This run uses the IHP SG13G2 PDK with a modified .lib file. The gates' delay, capacitance and power values were changed, so the results differ from those of the original IHP SG13G2. The other PDK files (.lef, .gds, wire RC) are unchanged.

$ cat src/rtl/nested_loop_pkg.sv
// Shared types and width helpers for the nested loop-index generator.
package nested_loop_pkg;

    // Sweep controller states.
    typedef enum logic [0:0] {
        IDLE = 1'b0,
        RUN  = 1'b1
    } state_e;

    // Default geometry: three levels of 4-bit indices.
    localparam int CNT_WIDTH_DEF = 4;
    localparam int NUM_LVL_DEF   = 3;
    localparam int IDX_WIDTH_DEF = NUM_LVL_DEF * CNT_WIDTH_DEF;

    // Width of the packed index / limit buses for a given geometry.
    function automatic int idx_width(input int num_lvl, input int cnt_width);
        return num_lvl * cnt_width;
    endfunction

endpackage

$ cat src/rtl/loop_level_cnt.sv
// One level of the nested loop counter: an index that advances when the
// level is stepped and every lower level sits at its limit, wrapping to 0
// once it passes its own inclusive limit.
module loop_level_cnt
    import nested_loop_pkg::*;
#(
    parameter int CNT_WIDTH = CNT_WIDTH_DEF
) (
    input  logic                 clk,
    input  logic                 rst_n,
    input  logic                 step,
    input  logic                 at_limit_in,
    input  logic [CNT_WIDTH-1:0] limit,
    input  logic                 clr,
    output logic [CNT_WIDTH-1:0] index,
    output logic                 at_limit_out,
    output logic                 wrap
);

    localparam logic [CNT_WIDTH-1:0] IDX_ONE  = {{(CNT_WIDTH-1){1'b0}}, 1'b1};
    localparam logic [CNT_WIDTH-1:0] IDX_ZERO = {CNT_WIDTH{1'b0}};

    logic [CNT_WIDTH-1:0] index_r;
    logic [CNT_WIDTH-1:0] index_nxt_s;
    logic                 local_at_lim_s;
    logic                 adv_s;

    // Advance decision and next index: clear dominates, then wrap or increment.
    always_comb begin
        local_at_lim_s = (index_r == limit);
        adv_s          = step & at_limit_in;
        index_nxt_s    = index_r;
        if (clr) begin
            index_nxt_s = IDX_ZERO;
        end else if (adv_s) begin
            if (local_at_lim_s) begin
                index_nxt_s = IDX_ZERO;
            end else begin
                index_nxt_s = index_r + IDX_ONE;
            end
        end else begin
            index_nxt_s = index_r;
        end
    end

    // Index register.
    always_ff @(posedge clk or negedge rst_n) begin
        if (!rst_n) begin
            index_r <= IDX_ZERO;
        end else begin
            index_r <= index_nxt_s;
        end
    end

    assign index        = index_r;
    assign at_limit_out = local_at_lim_s;
    assign wrap         = adv_s & local_at_lim_s & ~clr;

endmodule

$ cat src/rtl/nested_loop_counter.sv
// Multi-level loop-index generator. Level 0 is innermost; each level has its
// own inclusive limit latched at start. Emits per-level wrap pulses and a
// single-cycle done pulse when the whole sweep completes.
module nested_loop_counter
    import nested_loop_pkg::*;
#(
    parameter int CNT_WIDTH = CNT_WIDTH_DEF,
    parameter int NUM_LVL   = NUM_LVL_DEF
) (
    input  logic                           clk_i,
    input  logic                           rst_n_i,
    input  logic                           start_i,
    input  logic [NUM_LVL*CNT_WIDTH-1:0]   limit_i,
    input  logic                           en_i,
    input  logic                           clr_i,
    output logic [NUM_LVL*CNT_WIDTH-1:0]   cnt_ff,
    output logic [NUM_LVL-1:0]             wrap_o,
    output logic                           busy_o,
    output logic                           done_o
);

    localparam int IDX_W = idx_width(NUM_LVL, CNT_WIDTH);

    state_e             state_r;
    logic [IDX_W-1:0]   limit_r;
    logic [NUM_LVL-1:0] wrap_r;
    logic               busy_r;
    logic               done_r;

    logic [NUM_LVL-1:0] wrap_s;
    logic [NUM_LVL-1:0] lvl_at_lim_s;
    logic [NUM_LVL:0]   carry_s;
    logic               start_s;
    logic               step_s;
    logic               lvl_clr_s;
    logic               complete_s;

    // Qualify start/step by state, with clear taking priority over both.
    always_comb begin
        start_s    = (state_r == IDLE) & start_i & ~clr_i;
        step_s     = (state_r == RUN) & en_i & ~clr_i;
        lvl_clr_s  = clr_i | start_s;
        complete_s = step_s & carry_s[NUM_LVL];
    end

    // Carry chain: level k may step only when all lower levels are at limit.
    always_comb begin
        carry_s    = {(NUM_LVL+1){1'b0}};
        carry_s[0] = 1'b1;
        for (int k = 0; k < NUM_LVL; k++) begin
            carry_s[k+1] = carry_s[k] & lvl_at_lim_s[k];
        end
    end

    for (genvar g = 0; g < NUM_LVL; g++) begin : g_lvl
        loop_level_cnt #(
            .CNT_WIDTH (CNT_WIDTH)
        ) u_lvl (
            .clk          (clk_i),
            .rst_n        (rst_n_i),
            .step         (step_s),
            .at_limit_in  (carry_s[g]),
            .limit        (limit_r[g*CNT_WIDTH +: CNT_WIDTH]),
            .clr          (lvl_clr_s),
            .index        (cnt_ff[g*CNT_WIDTH +: CNT_WIDTH]),
            .at_limit_out (lvl_at_lim_s[g]),
            .wrap         (wrap_s[g])
        );
    end

    // Sweep FSM with limit latch and registered wrap/busy/done outputs.
    always_ff @(posedge clk_i or negedge rst_n_i) begin
        if (!rst_n_i) begin
            state_r <= IDLE;
            limit_r <= {IDX_W{1'b0}};
            wrap_r  <= {NUM_LVL{1'b0}};
            busy_r  <= 1'b0;
            done_r  <= 1'b0;
        end else if (clr_i) begin
            state_r <= IDLE;
            wrap_r  <= {NUM_LVL{1'b0}};
            busy_r  <= 1'b0;
            done_r  <= 1'b0;
        end else begin
            case (state_r)
                IDLE: begin
                    wrap_r <= {NUM_LVL{1'b0}};
                    done_r <= 1'b0;
                    if (start_i) begin
                        limit_r <= limit_i;
                        state_r <= RUN;
                        busy_r  <= 1'b1;
                    end else begin
                        busy_r  <= 1'b0;
                    end
                end
                RUN: begin
                    wrap_r <= wrap_s;
                    done_r <= complete_s;
                    if (complete_s) begin
                        state_r <= IDLE;
                        busy_r  <= 1'b0;
                    end else begin
                        busy_r  <= 1'b1;
                    end
                end
                default: begin
                    state_r <= IDLE;
                    wrap_r  <= {NUM_LVL{1'b0}};
                    busy_r  <= 1'b0;
                    done_r  <= 1'b0;
                end
            endcase
        end
    end

    assign wrap_o = wrap_r;
    assign busy_o = busy_r;
    assign done_o = done_r;

endmodule

$ cat config.mk
export PLATFORM = ihp-sg13g2
export DESIGN_NAME = nested_loop_counter
export DESIGN_NICKNAME = d
export VERILOG_FILES = /design/src/rtl/nested_loop_pkg.sv /design/src/rtl/loop_level_cnt.sv /design/src/rtl/nested_loop_counter.sv
export SDC_FILE = /design/constraint.sdc
export NUM_CORES = 1
export LEC_CHECK = 0
export BUFFER_PORTS_ARGS = -buffer_cell sg13g2_buf_2
export CORE_MARGIN = 20
export CORE_UTILIZATION = 39
export CTS_CLUSTER_SIZE = 4
export DETAILED_ROUTE_END_ITERATION = 8
export GPL_TIMING_DRIVEN = 0
export LIB_FILES = /design/modified/sg13g2_stdcell_typ_1p20V_25C.lib
export PLACE_DENSITY = 0.68
export SYNTH_ARGS = -nofsm -noshare
export SYNTH_HDL_FRONTEND = slang
export SYNTH_SLANG_ARGS = --single-unit
$ cat constraint.sdc
create_clock -name clk_i -period 1.45 [get_ports clk_i]
set_clock_uncertainty 0.05 [all_clocks]
set_input_delay 0.29 -clock clk_i [delete_from_list [all_inputs] [get_ports clk_i]]
set_output_delay 0.29 -clock clk_i [all_outputs]
set_load 0.01 [all_outputs]
$ cat ihp-sg13g2_excerpts/config.mk
# From ihp-sg13g2/config.mk (excerpt)
# A value set with ?= is a default, which the design's own settings replace.
export DONT_USE_CELLS += \
sg13g2_lgcp_1 \
sg13g2_sighold \
sg13g2_slgcp_1 \
sg13g2_dfrbp_2
export CORE_MARGIN ?= 17.5
export PLACE_DENSITY ?= 0.65
export MIN_ROUTING_LAYER    ?= Metal2
export MAX_ROUTING_LAYER    ?= Metal5
$ cat ihp-sg13g2_excerpts/tech.lef
# From ihp-sg13g2/lef/sg13g2_tech.lef (excerpt)
LAYER Metal1
  TYPE ROUTING ;
  DIRECTION HORIZONTAL ;
  PITCH 0.42 ;
  WIDTH 0.16 ;
END Metal1
LAYER Metal2
  TYPE ROUTING ;
  DIRECTION VERTICAL ;
  PITCH 0.48 ;
  WIDTH 0.20 ;
END Metal2
LAYER Metal3
  TYPE ROUTING ;
  DIRECTION HORIZONTAL ;
  PITCH 0.42 ;
  WIDTH 0.20 ;
END Metal3
LAYER Metal4
  TYPE ROUTING ;
  DIRECTION VERTICAL ;
  PITCH 0.48 ;
  WIDTH 0.20 ;
END Metal4
LAYER Metal5
  TYPE ROUTING ;
  DIRECTION HORIZONTAL ;
  PITCH 0.42 ;
  WIDTH 0.20 ;
END Metal5
# From ihp-sg13g2/lef/sg13g2_stdcell.lef (excerpt)
SITE CoreSite
  CLASS CORE ;
  SIZE 0.48 BY 3.78 ;
END CoreSite
$ cat ihp-sg13g2_excerpts/setRC.tcl
# From ihp-sg13g2/setRC.tcl (excerpt)
# kohm/um and pF/um, for estimates until the routed wires are extracted.
set_layer_rc -layer Metal2 -resistance 2.53519E-03 -capacitance 1.69121E-04
set_layer_rc -layer Metal3 -resistance 1.54329E-03 -capacitance 1.82832E-04
set_layer_rc -layer Metal4 -resistance 6.31424E-04 -capacitance 1.66454E-04
set_layer_rc -layer Metal5 -resistance 6.84051E-04 -capacitance 8.57431E-05
set_wire_rc -signal -resistance 2.07259E-03 -capacitance 1.73072E-04
set_wire_rc -clock -resistance 2.48603E-03 -capacitance 1.44812E-04
$ cat ihp-sg13g2_excerpts/modified/cells.lib
/* Modified .lib (not the original IHP SG13G2 values) */
/* Excerpt of the modified library that the flow read. Cells: for some kinds of gate, the type with
   the most total area after synthesis of run 1. It also covers part of the worst setup path after
   layout of run 1. Some of that path's arcs have their delay table, with only the index points near
   the path's slews and loads. Of an arc's conditions, only those that set its delay on the path are
   kept. Further tables are examples, with their first few index points only. Other cells,
   attributes and tables are omitted. */
/* /design/modified/sg13g2_stdcell_typ_1p20V_25C.lib (modified) */
library (sg13g2_stdcell_typ_1p20V_25C) {
  delay_model : table_lookup;
  capacitive_load_unit (1,pf);
  leakage_power_unit : "1pW";
  time_unit : "1ns";
  voltage_unit : "1V";
  nom_voltage : 1.2;
  power_lut_template (POWER_7x7ds1) {
    variable_1 : input_transition_time;
    variable_2 : total_output_net_capacitance;
  }
  lu_table_template (TIMING_DELAY_7x7ds1) {
    variable_1 : input_net_transition;
    variable_2 : total_output_net_capacitance;
  }
  power_lut_template (passive_POWER_7x1ds1) {
    variable_1 : input_transition_time;
  }
  cell (sg13g2_a21oi_1) {
    area : 9.072;
    cell_leakage_power : 84.713;
    pin (Y) {
      direction : "output";
      function : "!((A1*A2)+B1)";
      timing () {
        related_pin : "A2";
        timing_sense : negative_unate;
        timing_type : combinational;
        cell_rise (TIMING_DELAY_7x7ds1) {
          index_1 ("0.0186, 0.0966, 0.174");
          index_2 ("0.001, 0.0234");
          values ( \
            "0.0318684, 0.108142", \
            "0.0482122, 0.127389", \
            "0.0580789, 0.143536" \
          );
        }
      }
    }
    pin (A1) {
      direction : "input";
      capacitance : 0.00217002;
    }
    pin (A2) {
      direction : "input";
      capacitance : 0.00219563;
    }
    pin (B1) {
      direction : "input";
      capacitance : 0.00207237;
    }
  }
  cell (sg13g2_and3_1) {
    area : 12.7008;
    cell_leakage_power : 108.53;
    pin (X) {
      direction : "output";
      function : "(A*B*C)";
      timing () {
        related_pin : "A";
        timing_sense : positive_unate;
        timing_type : combinational;
        cell_rise (TIMING_DELAY_7x7ds1) {
          index_1 ("0.0186, 0.0966, 0.174");
          index_2 ("0.001, 0.0234");
          values ( \
            "0.0512432, 0.0943396", \
            "0.069369, 0.112756", \
            "0.0825639, 0.126826" \
          );
        }
      }
    }
    pin (A) {
      direction : "input";
      capacitance : 0.00225679;
    }
    pin (B) {
      direction : "input";
      capacitance : 0.00223782;
    }
    pin (C) {
      direction : "input";
      capacitance : 0.00224501;
    }
  }
  cell (sg13g2_buf_1) {
    area : 7.2576;
    cell_leakage_power : 51.849;
    pin (X) {
      direction : "output";
      function : "A";
      timing () {
        related_pin : "A";
        timing_sense : positive_unate;
        timing_type : combinational;
        cell_rise (TIMING_DELAY_7x7ds1) {
          index_1 ("0.0186, 0.0966");
          index_2 ("0.001, 0.0234, 0.039");
          values ( \
            "0.0278325, 0.0645764, 0.088979", \
            "0.0464656, 0.0835677, 0.10801" \
          );
        }
      }
    }
    pin (A) {
      direction : "input";
      capacitance : 0.00205968;
    }
  }
  cell (sg13g2_dfrbpq_1) {
    area : 48.9888;
    cell_leakage_power : 459.464;
    pin (Q) {
      direction : "output";
      function : "IQ";
      timing () {
        related_pin : "CLK";
        timing_sense : non_unate;
        timing_type : rising_edge;
        cell_rise (TIMING_DELAY_7x7ds1) {
          index_1 ("0.0186, 0.0966, 0.174");
          index_2 ("0.0234, 0.039, 0.0648");
          values ( \
            "0.126287, 0.150977, 0.191943", \
            "0.14803, 0.172786, 0.213548", \
            "0.162593, 0.187342, 0.228098" \
          );
        }
      }
    }
    pin (CLK) {
      direction : "input";
      capacitance : 0.00271429;
      internal_power () {
        rise_power (passive_POWER_7x1ds1) {
          index_1 ("0.0186, 0.0966");
          values ( \
            "0.0128143, 0.0123662" \
          );
        }
      }
    }
    pin (D) {
      direction : "input";
      capacitance : 0.00139123;
    }
    pin (RESET_B) {
      direction : "input";
      capacitance : 0.00498493;
    }
    ff (IQ,IQN) {
      clear : "RESET_B'";
      clocked_on : "CLK";
      next_state : "D";
    }
  }
  cell (sg13g2_inv_1) {
    area : 5.4432;
    cell_leakage_power : 54.8128;
    pin (Y) {
      direction : "output";
      function : "!(A)";
      timing () {
        related_pin : "A";
        timing_sense : negative_unate;
        timing_type : combinational;
        cell_rise (TIMING_DELAY_7x7ds1) {
          index_1 ("0.0186, 0.0966");
          index_2 ("0.001, 0.0234");
          values ( \
            "0.0183026, 0.0755582", \
            "0.0354517, 0.113367" \
          );
        }
      }
    }
    pin (A) {
      direction : "input";
      capacitance : 0.00272408;
    }
  }
  cell (sg13g2_mux2_1) {
    area : 18.144;
    cell_leakage_power : 125.633;
    pin (X) {
      direction : "output";
      function : "(!S*A0)+(S*A1)";
      timing () {
        related_pin : "A0";
        timing_sense : positive_unate;
        timing_type : combinational;
        cell_rise (TIMING_DELAY_7x7ds1) {
          index_1 ("0.0186, 0.0966, 0.174");
          index_2 ("0.001, 0.0234");
          values ( \
            "0.0598771, 0.1134", \
            "0.0867929, 0.140568", \
            "0.105109, 0.159561" \
          );
        }
      }
      internal_power () {
        related_pin : "S";
        rise_power (POWER_7x7ds1) {
          index_1 ("0.0186, 0.0966");
          index_2 ("0.001, 0.0234");
          values ( \
            "0.00934907, 0.00974109", \
            "0.00925499, 0.00962713" \
          );
        }
      }
    }
    pin (A0) {
      direction : "input";
      capacitance : 0.00255811;
    }
    pin (A1) {
      direction : "input";
      capacitance : 0.00265384;
    }
    pin (S) {
      direction : "input";
      capacitance : 0.00464629;
    }
  }
  cell (sg13g2_nand3_1) {
    area : 9.072;
    cell_leakage_power : 51.439;
    pin (Y) {
      direction : "output";
      function : "!(A*B*C)";
    }
    pin (A) {
      direction : "input";
      capacitance : 0.00227502;
    }
    pin (B) {
      direction : "input";
      capacitance : 0.0023775;
    }
    pin (C) {
      direction : "input";
      capacitance : 0.00235354;
    }
  }
  cell (sg13g2_nand4_1) {
    area : 10.8864;
    pin (Y) {
      direction : "output";
      function : "!(A*B*C*D)";
      timing () {
        related_pin : "D";
        timing_sense : negative_unate;
        timing_type : combinational;
        cell_fall (TIMING_DELAY_7x7ds1) {
          index_1 ("0.0186, 0.0966, 0.174, 0.3294");
          index_2 ("0.001, 0.0234, 0.039");
          values ( \
            "0.0605581, 0.19045, 0.27991", \
            "0.0794196, 0.211689, 0.301413", \
            "0.092345, 0.228808, 0.318925", \
            "0.111318, 0.258431, 0.350814" \
          );
        }
      }
    }
    pin (A) {
      direction : "input";
      capacitance : 0.00226811;
    }
    pin (B) {
      direction : "input";
      capacitance : 0.00237817;
    }
    pin (C) {
      direction : "input";
      capacitance : 0.00239297;
    }
    pin (D) {
      direction : "input";
      capacitance : 0.00236948;
    }
  }
  cell (sg13g2_nor2_1) {
    area : 7.2576;
    cell_leakage_power : 42.291;
    pin (Y) {
      direction : "output";
      function : "!(A+B)";
    }
    pin (A) {
      direction : "input";
      capacitance : 0.0022197;
    }
    pin (B) {
      direction : "input";
      capacitance : 0.00213091;
    }
  }
  cell (sg13g2_nor4_2) {
    area : 21.7728;
    pin (Y) {
      direction : "output";
      function : "!(A+B+C+D)";
      timing () {
        related_pin : "C";
        timing_sense : negative_unate;
        timing_type : combinational;
        cell_rise (TIMING_DELAY_7x7ds1) {
          index_1 ("0.174, 0.3294");
          index_2 ("0.001, 0.0468, 0.078");
          values ( \
            "0.0943776, 0.30018, 0.433552", \
            "0.110813, 0.335614, 0.470238" \
          );
        }
      }
    }
    pin (A) {
      direction : "input";
      capacitance : 0.00420398;
    }
    pin (B) {
      direction : "input";
      capacitance : 0.00417353;
    }
    pin (C) {
      direction : "input";
      capacitance : 0.0041406;
    }
    pin (D) {
      direction : "input";
      capacitance : 0.0040398;
    }
  }
  cell (sg13g2_o21ai_1) {
    area : 9.072;
    cell_leakage_power : 55.7216;
    pin (Y) {
      direction : "output";
      function : "!((A1+A2)*B1)";
      timing () {
        related_pin : "A1";
        timing_sense : negative_unate;
        timing_type : combinational;
        cell_rise (TIMING_DELAY_7x7ds1) {
          index_1 ("0.0186, 0.0966");
          index_2 ("0.001, 0.0234, 0.039");
          values ( \
            "0.0461206, 0.154303, 0.228379", \
            "0.0657903, 0.176662, 0.250934" \
          );
        }
      }
    }
    pin (A1) {
      direction : "input";
      capacitance : 0.00262981;
    }
    pin (A2) {
      direction : "input";
      capacitance : 0.00260567;
    }
    pin (B1) {
      direction : "input";
      capacitance : 0.00250351;
    }
  }
  cell (sg13g2_or3_1) {
    area : 12.7008;
    cell_leakage_power : 119.485;
    pin (X) {
      direction : "output";
      function : "(A+B+C)";
      timing () {
        related_pin : "A";
        timing_sense : positive_unate;
        timing_type : combinational;
        cell_rise (TIMING_DELAY_7x7ds1) {
          index_1 ("0.0186, 0.0966, 0.174");
          index_2 ("0.001, 0.0234");
          values ( \
            "0.0367971, 0.0753523", \
            "0.0601019, 0.0988819", \
            "0.0759462, 0.115349" \
          );
        }
      }
    }
    pin (A) {
      direction : "input";
      capacitance : 0.00197161;
    }
    pin (B) {
      direction : "input";
      capacitance : 0.001921;
    }
    pin (C) {
      direction : "input";
      capacitance : 0.00182634;
    }
  }
  cell (sg13g2_xnor2_1) {
    area : 14.5152;
    cell_leakage_power : 97.3835;
    pin (Y) {
      direction : "output";
      function : "!(A^B)";
      timing () {
        related_pin : "A";
        timing_sense : positive_unate;
        timing_type : combinational;
        when : "B";
        cell_rise (TIMING_DELAY_7x7ds1) {
          index_1 ("0.0186, 0.0966");
          index_2 ("0.001, 0.0234, 0.039");
          values ( \
            "0.0758418, 0.146539, 0.191528", \
            "0.108066, 0.179788, 0.224999" \
          );
        }
      }
      internal_power () {
        related_pin : "B";
        rise_power (POWER_7x7ds1) {
          index_1 ("0.0186, 0.0966");
          index_2 ("0.001, 0.0234");
          values ( \
            "0.00787511, 0.00784238", \
            "0.0075413, 0.00769737" \
          );
        }
      }
    }
    pin (A) {
      direction : "input";
      capacitance : 0.00590288;
    }
    pin (B) {
      direction : "input";
      capacitance : 0.00534273;
    }
  }
}
Results with the modified .lib:
After elaboration in Yosys (flattened, before gate mapping)
Cells that the tools add are included.
{"block": "classes", "bitwise_logic": 18, "muxes": 17, "eq_ne": 3, "n_reduce_logical": 4, "addsub": 3}
{"operator": "$mux W4", "n": 9}
{"operator": "$and A1 B1 Y1", "n": 14}
{"operator": "$add A4 B1 Y4 const B", "n": 3}
{"operator": "$eq A4 B4 Y1", "n": 3}
{"operator": "$pmux W3 S2", "n": 1}
{"operator": "$reduce_bool A2 Y1", "n": 3}
{"operator": "$mux W1", "n": 4}
{"operator": "$pmux W1 S2", "n": 2}
{"operator": "$mux W3", "n": 1}
{"operator": "$not A1 Y1", "n": 3}
{"operator": "$reduce_and A3 Y1", "n": 1}
{"operator": "$or A1 B1 Y1", "n": 1}
{"block": "word_totals", "reg_bits": 29, "inputBits": 17}

Depth between registers and ports, before layout
Gate-level depths: netlist of run 1.
{"block": "logic_depth", "ltp_word": 8, "mapped_depth": 7}

Modules after synthesis
A second synthesis of run 1 with hierarchy kept.
{"block": "hier_totals", "hier_cells": 142, "hier_area_um2": 2603.7}
{"module": "loop_level_cnt", "instances": 3, "area_per_inst_um2": 462.7, "cells_per_inst": 32, "seq_area_each_um2": 196.0}
{"module": "nested_loop_counter", "instances": 1, "area_per_inst_um2": 1215.6, "cells_per_inst": 46, "seq_area_each_um2": 832.8}

Least setup slack after synthesis of run 1
No wires, ideal clock.
{"block": "synth_path", "path_kind": "input to register", "startpoint": "in clr_i", "endpoint": "reg g_lvl[2].u_lvl.index_r[2]", "path_slack_ns": 0.671, "path_buffers": 0, "t_required_ns": 1.333, "arrival_ns": 0.662, "path_stages": 5, "path_cell_list": "inv_1 > nand3_1 > nor4_2 > nand4_1 > a21oi_1"}
{"block": "synth_between", "elab_chain_len": 4}
{"element": "start: declaration", "line": "nested_loop_counter.sv:15", "rtl": "input logic clr_i,"}
{"element": "$not A1 Y1 (no source line)"}
{"element": "$and A1 B1 Y1 (on tied branches)", "line": "nested_loop_counter.sv:40, nested_loop_counter.sv:41"}
{"element": "$or A1 B1 Y1 or $and A1 B1 Y1 (tied branches)", "line": "nested_loop_counter.sv:42, loop_level_cnt.sv:31"}
{"element": "$mux W4 or $reduce_bool A2 Y1 (tied branches)"}
{"element": "end signal: assignment", "line": "loop_level_cnt.sv:51", "rtl": "index_r <= index_nxt_s;"}
{"element": "end: declaration", "line": "loop_level_cnt.sv:23", "rtl": "logic [CNT_WIDTH-1:0] index_r;"}
Parallel ways exist; a longest one is shown, timed or not.
A chain may end at the register's enable or synchronous reset.

Final worst setup path of run 1
{"block": "layout_path", "startpoint": "reg g_lvl[1].u_lvl.index_r[0]", "endpoint": "reg g_lvl[2].u_lvl.index_r[2]"}
{"block": "layout_between", "elab_chain_len": 4}
{"element": "start: declaration", "line": "loop_level_cnt.sv:23"}
{"element": "start signal: assignment", "line": "loop_level_cnt.sv:51"}
{"element": "$eq A4 B4 Y1", "line": "loop_level_cnt.sv:30", "rtl": "local_at_lim_s = (index_r == limit);"}
{"element": "$and A1 B1 Y1", "line": "nested_loop_counter.sv:51", "rtl": "carry_s[k+1] = carry_s[k] & lvl_at_lim_s[k];"}
{"element": "$and A1 B1 Y1", "line": "loop_level_cnt.sv:31", "rtl": "adv_s = step & at_limit_in;"}
{"element": "$reduce_bool A2 Y1 (no source line)"}
No other way between the ends.

Use of the excerpt's cells after synthesis of run 1
{"cell": "dfrbpq_1", "n": 28, "area_um2": 1371.7}
{"cell": "mux2_1", "n": 13, "area_um2": 235.9}
{"cell": "xnor2_1", "n": 8, "area_um2": 116.1}
{"cell": "a21oi_1", "n": 9, "area_um2": 81.6}
{"cell": "o21ai_1", "n": 8, "area_um2": 72.6}
{"cell": "nor2_1", "n": 9, "area_um2": 65.3}
{"cell": "nand3_1", "n": 5, "area_um2": 45.4}
{"cell": "nand4_1", "n": 4, "area_um2": 43.5}
{"cell": "and3_1", "n": 3, "area_um2": 38.1}
{"cell": "inv_1", "n": 6, "area_um2": 32.7}
{"cell": "buf_1", "n": 4, "area_um2": 29.0}
{"cell": "or3_1", "n": 2, "area_um2": 25.4}
{"cell": "nor4_2", "n": 1, "area_um2": 21.8}
{"cell": "types not in the excerpt (11)", "n": 27, "area_um2": 288.4}
{"cell": "total", "n": 127, "area_um2": 2467.5}

Cell delays on the worst setup path of the routed design of run 1
With extracted wires. A load is pins plus wire; the timer also models wire resistance, so a delay can differ from the table's value at that load.
{"block": "layout_launch", "path_kind": "register to register", "launch_clk_at_ns": 0.1003}
{"cell": "dfrbpq_1", "pins": "CLK to Q", "edges": "rise to rise", "wire_delay_in_ns": 0.0000, "input_transition_ns": 0.0250, "load_pF": 0.0321, "arc_delay_ns": 0.1415}
{"cell": "xnor2_1", "pins": "A to Y", "edges": "rise to rise", "wire_delay_in_ns": 0.0005, "input_transition_ns": 0.0774, "load_pF": 0.0064, "arc_delay_ns": 0.1173}
{"cell": "nand4_1", "pins": "D to Y", "edges": "rise to fall", "wire_delay_in_ns": 0.0000, "input_transition_ns": 0.0872, "load_pF": 0.0213, "arc_delay_ns": 0.1967}
{"cell": "nor4_2", "pins": "C to Y", "edges": "fall to rise", "wire_delay_in_ns": 0.0002, "input_transition_ns": 0.1904, "load_pF": 0.0150, "arc_delay_ns": 0.1597}
{"cell": "nand4_1", "pins": "D to Y", "edges": "rise to fall", "wire_delay_in_ns": 0.0001, "input_transition_ns": 0.1386, "load_pF": 0.0028, "arc_delay_ns": 0.0973}
{"cell": "a21oi_1", "pins": "A2 to Y", "edges": "fall to rise", "wire_delay_in_ns": 0.0000, "input_transition_ns": 0.0553, "load_pF": 0.0025, "arc_delay_ns": 0.0446}
{"block": "layout_capture", "arrival_ns": 0.8583, "t_required_ns": 1.4330, "path_slack_ns": 0.5747}

Results with the modified .lib:
==> results of run 1 <==
==> critical path, delay by kind of cell, from the launching register on <==
family           cells  cell delay, ns
flip-flops           1            0.14
AND/OR/NAND/NOR      3            0.46
XOR/XNOR             1            0.12
AO/OA/AOI/OAI        1            0.04
==> through the flow <==
stage | hold WS (ns) | area (µm²) | std cells | setup WS, ns
finish | 0.1390 | 2898 | 173 | 0.5747
global route | 0.1527 | 2898 | 173 | 0.4986
CTS | 0.1394 | 2898 | 173 | 0.5733
detailed placement | 0.1351 | 2825 | 168 | 0.5110
global placement | 0.1312 | 2767 | 160 | 0.5714
floorplan | 0.1286 | 2468 | 127 | 0.6708
==> cell usage after synthesis, types with 2 or more instances <==
| master | number |
|---|---|
| nand4_1 | 4 |
| a21oi_1 | 9 |
| inv_1 | 6 |
| nor2b_1 | 3 |
| buf_1 | 4 |
| nand2_1 | 6 |
| mux2_1 | 13 |
| and4_1 | 2 |
| or3_1 | 2 |
| xor2_1 | 5 |
| nand2b_1 | 3 |
| nand3_1 | 5 |
| o21ai_1 | 8 |
| nor2_1 | 9 |
| xnor2_1 | 8 |
| nand3b_1 | 2 |
| and3_1 | 3 |
| dfrbpq_1 | 28 |
| a22oi_1 | 2 |
==> final cells by class <==
cell class              instances  share of cell area
plain buffers                   4             0.01002
inverters                       6             0.01127
repair buffers                 41              0.1234
multi-input cells              89              0.3569
flip-flops and latches         28              0.4734
clock buffers                   5             0.02505
==> sequential cells by signal (all words and copies together) (netlist names) <==
name,cells
busy_o,1
g_lvl.u_lvl.index,12
limit_r,12
wrap_o,3
==> worst paths after layout <==
path	to	depth (start not counted)	startpoint
setup / recovery	g_lvl[2].u_lvl.index[2]	5	g_lvl[1].u_lvl.index[0]
hold / removal	g_lvl[2].u_lvl.index[3]	2	g_lvl[2].u_lvl.index[3]
setup reg to reg	g_lvl[2].u_lvl.index[2]	5	g_lvl[1].u_lvl.index[0]
hold reg to reg	g_lvl[2].u_lvl.index[3]	2	g_lvl[2].u_lvl.index[3]
max in group asynchronous	g_lvl[2].u_lvl.index[0]	3	rst_n_i
min in group asynchronous	wrap_o[0]	3	rst_n_i
==> power breakdown <==
group          internal [mW]  switching (mW)  total [mW]
logic                 0.0939          0.0599       0.154
registers               1.30          0.0292        1.33
clock network          0.188           0.146       0.334
==> routing by layer <==
layer | part of all wire | wire length, µm | global-route usage | vias to the layer above
Metal1 | - | - | - | 555
Metal2 | 0.52 | 2318 | 0.1133 | 502
Metal3 | 0.46 | 2066 | 0.07186 | 17
Metal4 | 0.021 | 93 | 0 | 2
Metal5 | 0.0016 | 7 | 0 | -
==> cells by family (layout without fill, tap and decap cells) <==
family / Yosys count / count (layout) / synth area share
flops: 28 / 28 / 0.5559
xor+xnor: 13 / 13 / 0.07647
mux: 13 / 13 / 0.09559
simple gates: 43 / 43 / 0.1706
compound gates: 20 / 20 / 0.07644
buf+inv: 10 / 56 / 0.02500
==> impl_table.tex, run 1 <==
\begin{tabular}{lr}
\hline
Metric & Value \\
\hline
\multicolumn{2}{l}{\textbf{Power}} \\
Leakage power & 135.4 nW \\
Sum of internal, switching and leakage power & 1.821 mW \\
Power per standard cell area & 628.5 nW/µm² \\
VDD IR-drop max & 7.678 mV \\
\multicolumn{2}{l}{\textbf{STA}} \\
Unrepaired setup endpoints after global routing & no \\
Setup TNS & 0 ns \\
Final Max Slew Viols & 0 \\
Worst slew margin relative to its limit & 0.9021 \\
Number of setup violations in the final report & 0 \\
Min Tclk post-route & 0.8753 ns \\
Share of the cycle needed by the critical path after routing & 0.6037 \\
Max-fanout violation count & 0 \\
Top achievable clock speed & 1142 MHz \\
Final hold violations & 0 \\
Worst-margin pin slew & 0.2456 ns \\
\multicolumn{2}{l}{\textbf{Routing}} \\
Via-per-instance ratio & 6.220 \\
DRT antenna net count & 0 \\
Via count & 1076 \\
Number of remaining DRC errors & 0 \\
Sum of routed wire length over all layers & 4.486 mm \\
First-pass iteration count of the detailed router & 4 \\
Average routed wire per standard cell & 25.93 µm \\
Detailed Route Iter0 Violations & 60 \\
\multicolumn{2}{l}{\textbf{Placement}} \\
HPWL after detailed placement & 3.647 mm \\
Final weighted congestion in routability-driven placement & 0.5354 \\
Number of buffer cells added on primary ports & 33 \\
\multicolumn{2}{l}{\textbf{Setup path}} \\
Slowest Stage Delay on Critical Path & 0.20 ns \\
Worst path arrival time & 0.86 ns \\
Element type at the critical path start & register \\
Worst-path fanout max & 7 \\
Worst Path Class, Setup & register to register \\
Cell repeated most along the worst path & nand4\_1 \\
Category of the worst setup path capture point & register \\
Cell type of the slowest stage on the worst timing path & nand4\_1 \\
Critical Path, Cell by Cell & xnor2\_1 > nand4\_1 > nor4\_2 > nand4\_1 > a21oi\_1 \\
Required time reported for the critical path endpoint & 1.43 ns \\
Setup slack on the worst flop-to-flop path & 0.57 ns \\
\multicolumn{2}{l}{\textbf{Synth}} \\
Area leader, netlist & dfrbpq\_1 \\
Register bit total from synthesis & 28 \\
Count of cell types in the netlist & 24 \\
Sequential fraction of the synthesis area & 0.5559 \\
Share of the synthesized area in the top cell type & 0.5559 \\
Main synth FF type & dfrbpq\_1 \\
Number of warnings issued by yosys & 1 \\
Nets in the synthesized netlist & 144 \\
Post-Syn Area & 2468 µm² \\
Synthesized area divided by synthesized cell count & 19.43 µm² \\
Top area cells in the synthesized netlist & dfrbpq\_1 (56\%), mux2\_1 (9.6\%), xnor2\_1 (4.7\%) \\
Gate count of the mapped netlist & 127 \\
\multicolumn{2}{l}{\textbf{Clock tree}} \\
Source-to-sink clock delay at the later pin of the worst-skew pair & 0.10 ns \\
CTS tree & done \\
Buffers from clock root to sink, at most & 2 \\
Count of hold-fix buffers inserted at cts & 0 \\
Cell at the root of the clock tree & buf\_4 \\
Sink count of the clock tree & 28 \\
Maximum level of the CTS H-tree & 2 \\
Clock slew seen by the registers of the worst setup and hold paths & 0.03 ns \\
PostCTS Resize Cnt & 0 \\
Post-CTS repair timing setup buffer count & 0 \\
Total CTS buffers & 5 \\
\multicolumn{2}{l}{\textbf{Floorplanning}} \\
Effective utilization at floorplan & 0.4121 \\
Die Wd & 119.5 µm \\
Number of rows in the core area & 20 \\
Ports & 34 \\
Die height & 119.5 µm \\
Floorplan core area & 5988 µm² \\
Tap Cells & 0 \\
Die footprint & 14290 µm² \\
\multicolumn{2}{l}{\textbf{Layout}} \\
Final core utilization & 0.4839 \\
Final net count & 192 \\
Combined area of the multi-input logic cells & 1034 µm² \\
Storage cell area & 1372 µm² \\
Total inserted antenna cells & 0 \\
Layout cell share with drive strength beyond 1 & 0.2254 \\
Filler instances & 362 \\
Layout overhead on the synthesized area & 17.43\% \\
Top library cells by usage in the layout, fill and taps aside & buf\_2 (33), dfrbpq\_1 (28), mux2\_1 (13) \\
Most common cell after layout, fill and taps aside & buf\_2 \\
\multicolumn{2}{l}{\textbf{Hold path}} \\
Hold Crit Class & register to register \\
\multicolumn{2}{l}{\textbf{Run status}} \\
Result of the run & finished clean \\
\multicolumn{2}{l}{\textbf{GRT}} \\
Pin count of the biggest net entering global routing & 9 \\
Via count of the first global-routing pass & 1095 \\
All-Layer GR Usage & 0.04496 \\
Wire length of the first global-routing pass & 6.940 mm \\
Antenna violations before repair & 0 \\
Remaining Overflow, GRT & 0 \\
\multicolumn{2}{l}{\textbf{Run}} \\
Max\_cap viols & 0 \\
\hline
\end{tabular}
No activity file was read; power rests on OpenSTA's default activity.
==> run 2, diff against run 1 <==
ABC_AREA = 1   (was not set)
PLACE_DENSITY = 0.67   (was 0.68)
clock period = 0.9 ns   (was 1.45 ns; I/O delays follow)
Results with the modified .lib:
==> run 2 against run 1 <==
- routed wire length grew 5.9%
- setup slack lost 0.39 ns
- synthesized area grew 3.9%
- cell area grew 2.6%
- sequential cell count is the same
- clock power grew 66%
- core utilization grew 0.36 points
- critical path depth grew 1
- synthesized cell count grew 23%
- register-to-register slack lost 0.38 ns
- die area grew 2.6%
- cell count grew 15%
==> impl_table.tex, run 2 <==
\begin{tabular}{lr}
\hline
Metric & Value \\
\hline
\multicolumn{2}{l}{\textbf{STA}} \\
Final hold violations & 0 (unchanged) \\
Min Tclk post-route & 0.7166 ns \\
Share of the cycle needed by the critical path after routing & 0.7962 \\
Max-fanout violation count & 0 (unchanged) \\
Unrepaired setup endpoints after global routing & no (unchanged) \\
Worst-margin pin slew & 0.1611 ns (was 0.2456 ns) \\
Worst slew margin relative to its limit & 0.9358 (was 0.9021) \\
Setup TNS & 0 ns (unchanged) \\
Top achievable clock speed & 1396 MHz \\
Final Max Slew Viols & 0 (unchanged) \\
Number of setup violations in the final report & 0 (unchanged) \\
\multicolumn{2}{l}{\textbf{Synth}} \\
Nets in the synthesized netlist & 173 (was 144) \\
Synth top cells by count & dfrbpq\_1 (28), nor2\_1 (25), a21oi\_1 (19) (was dfrbpq\_1 (28), mux2\_1 (13), a21oi\_1 (9), nor2\_1 (9)) \\
Register bit total from synthesis & 28 (unchanged) \\
Main synth FF type & dfrbpq\_1 (unchanged) \\
Share of the synthesized area in the top cell type & 0.5350 (was 0.5559) \\
Count of cell types in the netlist & 23 (was 24) \\
Synthesized area divided by synthesized cell count & 16.43 µm² (was 19.43 µm²) \\
Number of warnings issued by yosys & 1 (unchanged) \\
Top area cells in the synthesized netlist & dfrbpq\_1 (54\%), mux2\_1 (7.8\%), nor2\_1 (7.1\%) (was dfrbpq\_1 (56\%), mux2\_1 (9.6\%), xnor2\_1 (4.7\%)) \\
Gate count of the mapped netlist & 156 (was 127) \\
Sequential fraction of the synthesis area & 0.5350 (was 0.5559) \\
Post-Syn Area & 2564 µm² (was 2468 µm²) \\
Area leader, netlist & dfrbpq\_1 (unchanged) \\
Cell with the most instances after synthesis & dfrbpq\_1 (unchanged) \\
\multicolumn{2}{l}{\textbf{Layout}} \\
Total inserted antenna cells & 0 (unchanged) \\
Final net count & 218 (was 192) \\
Most common cell after layout, fill and taps aside & buf\_2 (unchanged) \\
Combined area of the multi-input logic cells & 1114 µm² (was 1034 µm²) \\
Layout overhead on the synthesized area & 15.92\% (was 17.43\%) \\
Filler instances & 361 (was 362) \\
Storage cell area & 1372 µm² (unchanged) \\
Top library cells by usage in the layout, fill and taps aside & buf\_2 (33), dfrbpq\_1 (28), nor2\_1 (25) (was buf\_2 (33), dfrbpq\_1 (28), mux2\_1 (13)) \\
Final design instance area without fill & 2972 µm² (was 2898 µm²) \\
Layout cell share with drive strength beyond 1 & 0.2362 (was 0.2254) \\
\multicolumn{2}{l}{\textbf{Power}} \\
Power per standard cell area & 1202 nW/µm² (was 628.5 nW/µm²) \\
Leakage power & 138.8 nW (was 135.4 nW) \\
Sum of internal, switching and leakage power & 3.572 mW (was 1.821 mW) \\
VDD IR-drop max & 11.26 mV (was 7.678 mV) \\
\multicolumn{2}{l}{\textbf{Setup path}} \\
Timing endpoint of the critical path & limit\_r[10] (was g\_lvl[2].u\_lvl.index[2]) \\
Worst Path Class, Setup & primary input to register (was register to register) \\
Reg-to-reg critical path startpoint & busy\_o (was g\_lvl[1].u\_lvl.index[0]) \\
Category of the worst setup path capture point & register (unchanged) \\
Cell repeated most along the worst path & buf\_1 (was nand4\_1) \\
Element type at the critical path start & primary input (was register) \\
Beginning of the critical path & start\_i (was g\_lvl[1].u\_lvl.index[0]) \\
Required time reported for the critical path endpoint & 0.89 ns (was 1.43 ns) \\
Critical Path, Cell by Cell & buf\_2 > inv\_1 > nor3\_2 > buf\_1 > buf\_1 > mux2\_1 (was xnor2\_1 > nand4\_1 > nor4\_2 > nand4\_1 > a21oi\_1) \\
Worst-path fanout max & 8 (was 7) \\
Setup slack on the worst flop-to-flop path & 0.19 ns (was 0.57 ns) \\
Cell type of the slowest stage on the worst timing path & mux2\_1 (was nand4\_1) \\
Slowest Stage Delay on Critical Path & 0.14 ns (was 0.20 ns) \\
Reg-to-reg endpoint & limit\_r[10] (was g\_lvl[2].u\_lvl.index[2]) \\
Depth of the worst register-to-register path & 4 (was 5) \\
Worst path arrival time & 0.71 ns (was 0.86 ns) \\
\multicolumn{2}{l}{\textbf{Placement}} \\
Final weighted congestion in routability-driven placement & 0.4924 (was 0.5354) \\
HPWL after detailed placement & 3.833 mm (was 3.647 mm) \\
Number of buffer cells added on primary ports & 33 (unchanged) \\
Placed inst area & 2899 µm² (was 2825 µm²) \\
\multicolumn{2}{l}{\textbf{Floorplanning}} \\
Effective utilization at floorplan & 0.4205 (was 0.4121) \\
Tap Cells & 0 (unchanged) \\
Die height & 121.1 µm (was 119.5 µm) \\
Floorplan core area & 6096 µm² (was 5988 µm²) \\
Die footprint & 14660 µm² (was 14290 µm²) \\
Die Wd & 121.1 µm (was 119.5 µm) \\
Ports & 34 (unchanged) \\
Number of rows in the core area & 20 (unchanged) \\
\multicolumn{2}{l}{\textbf{Clock tree}} \\
Cell at the root of the clock tree & buf\_4 (unchanged) \\
Maximum level of the CTS H-tree & 2 (unchanged) \\
PostCTS Resize Cnt & 0 (unchanged) \\
Source-to-sink clock delay at the later pin of the worst-skew pair & 0.10 ns (about the same) \\
Buffers from clock root to sink, at most & 2 (unchanged) \\
Total CTS buffers & 5 (unchanged) \\
Post-CTS repair timing setup buffer count & 0 (unchanged) \\
CTS tree & done (unchanged) \\
Sink count of the clock tree & 28 (unchanged) \\
Clock slew seen by the registers of the worst setup and hold paths & 0.03 ns (about the same) \\
Count of hold-fix buffers inserted at cts & 0 (unchanged) \\
\multicolumn{2}{l}{\textbf{GRT}} \\
Antenna violations before repair & 0 (unchanged) \\
All-Layer GR Usage & 0.04734 (was 0.04496) \\
Via count of the first global-routing pass & 1199 (was 1095) \\
Pin count of the biggest net entering global routing & 9 (unchanged) \\
Wire length of the first global-routing pass & 7.560 mm (was 6.940 mm) \\
Remaining Overflow, GRT & 0 (unchanged) \\
\multicolumn{2}{l}{\textbf{Routing}} \\
Detailed Route Iter0 Violations & 82 (was 60) \\
Sum of routed wire length over all layers & 4.750 mm (was 4.486 mm) \\
Average routed wire per standard cell & 23.87 µm (was 25.93 µm) \\
DRT antenna net count & 0 (unchanged) \\
Number of remaining DRC errors & 0 (unchanged) \\
Via count & 1159 (was 1076) \\
Via-per-instance ratio & 5.824 (was 6.220) \\
First-pass iteration count of the detailed router & 5 (was 4) \\
\multicolumn{2}{l}{\textbf{Run}} \\
Max\_cap viols & 0 (unchanged) \\
\multicolumn{2}{l}{\textbf{Run status}} \\
Result of the run & finished clean (unchanged) \\
\multicolumn{2}{l}{\textbf{Hold path}} \\
Hold Crit Class & primary input to register (was register to register) \\
Hold wc startpoint & limit\_i[4] (was g\_lvl[2].u\_lvl.index[3]) \\
\hline
\end{tabular}
-- run 2: final cells by class --
class | count | area share
plain buffers | 2 | 0.004884
inverters | 11 | 0.02137
clock buffers | 5 | 0.02442
multi-input cells | 115 | 0.3748
repair buffers | 38 | 0.1129
flip-flops and latches | 28 | 0.4615
-- run 2: cells by family after synthesis --
logic type | share of synthesized area
xor gates and xnor gates | 0.02265
buffers and inverters | 0.03043
muxes | 0.07785
DFF | 0.5350
and+or+nand+nor | 0.2470
AOI/OAI and AO/OA | 0.08705
-- run 2: stage by stage --
step,hold WS (ns),util,instances,setup slack [ns]
5_1_grt,0.1272,0.4875,199,0.1319
2_1_floorplan,0.1167,-,156,0.2225
3_5_place_dp,0.1187,0.4756,194,0.04477
6_report,0.1238,0.4875,199,0.1834
3_3_place_gp,0.1170,0.4696,189,0.09368
4_1_cts,0.1212,0.4875,199,0.1576
-- run 2: layer usage --
layer	global-route usage	part of all wire	wire (µm)	up-vias
Metal1	-	-	-	622
Metal5	0	0	0	-
Metal4	0.001316	0.020	95	0
Metal3	0.07278	0.43	2028	16
Metal2	0.1214	0.55	2625	521
-- run 2: where the power goes --
part           switching [mW]  total (mW)  internal [mW]
combinational           0.248       0.597          0.349
sequential              0.134        2.42           2.29
clock                   0.249       0.553          0.304
total                   0.631        3.57           2.94
-- run 2: how the worst min path moves through the flow --
stage / cells past startpoint / to
2_1_floorplan: 2 / g_lvl[2].u_lvl.index[2]
3_3_place_gp: 2 / g_lvl[2].u_lvl.index[3]
3_5_place_dp: 2 / g_lvl[2].u_lvl.index[3]
4_1_cts: 3 / limit_r[4]
5_1_grt: 3 / limit_r[4]
6_report: 3 / limit_r[4]
-- run 2: worst max-delay path: cells and delay by family --
family | cells | cell delay (ns)
buffers and inverters | 4 | 0.25
muxes | 1 | 0.14
and+or+nand+nor | 1 | 0.13
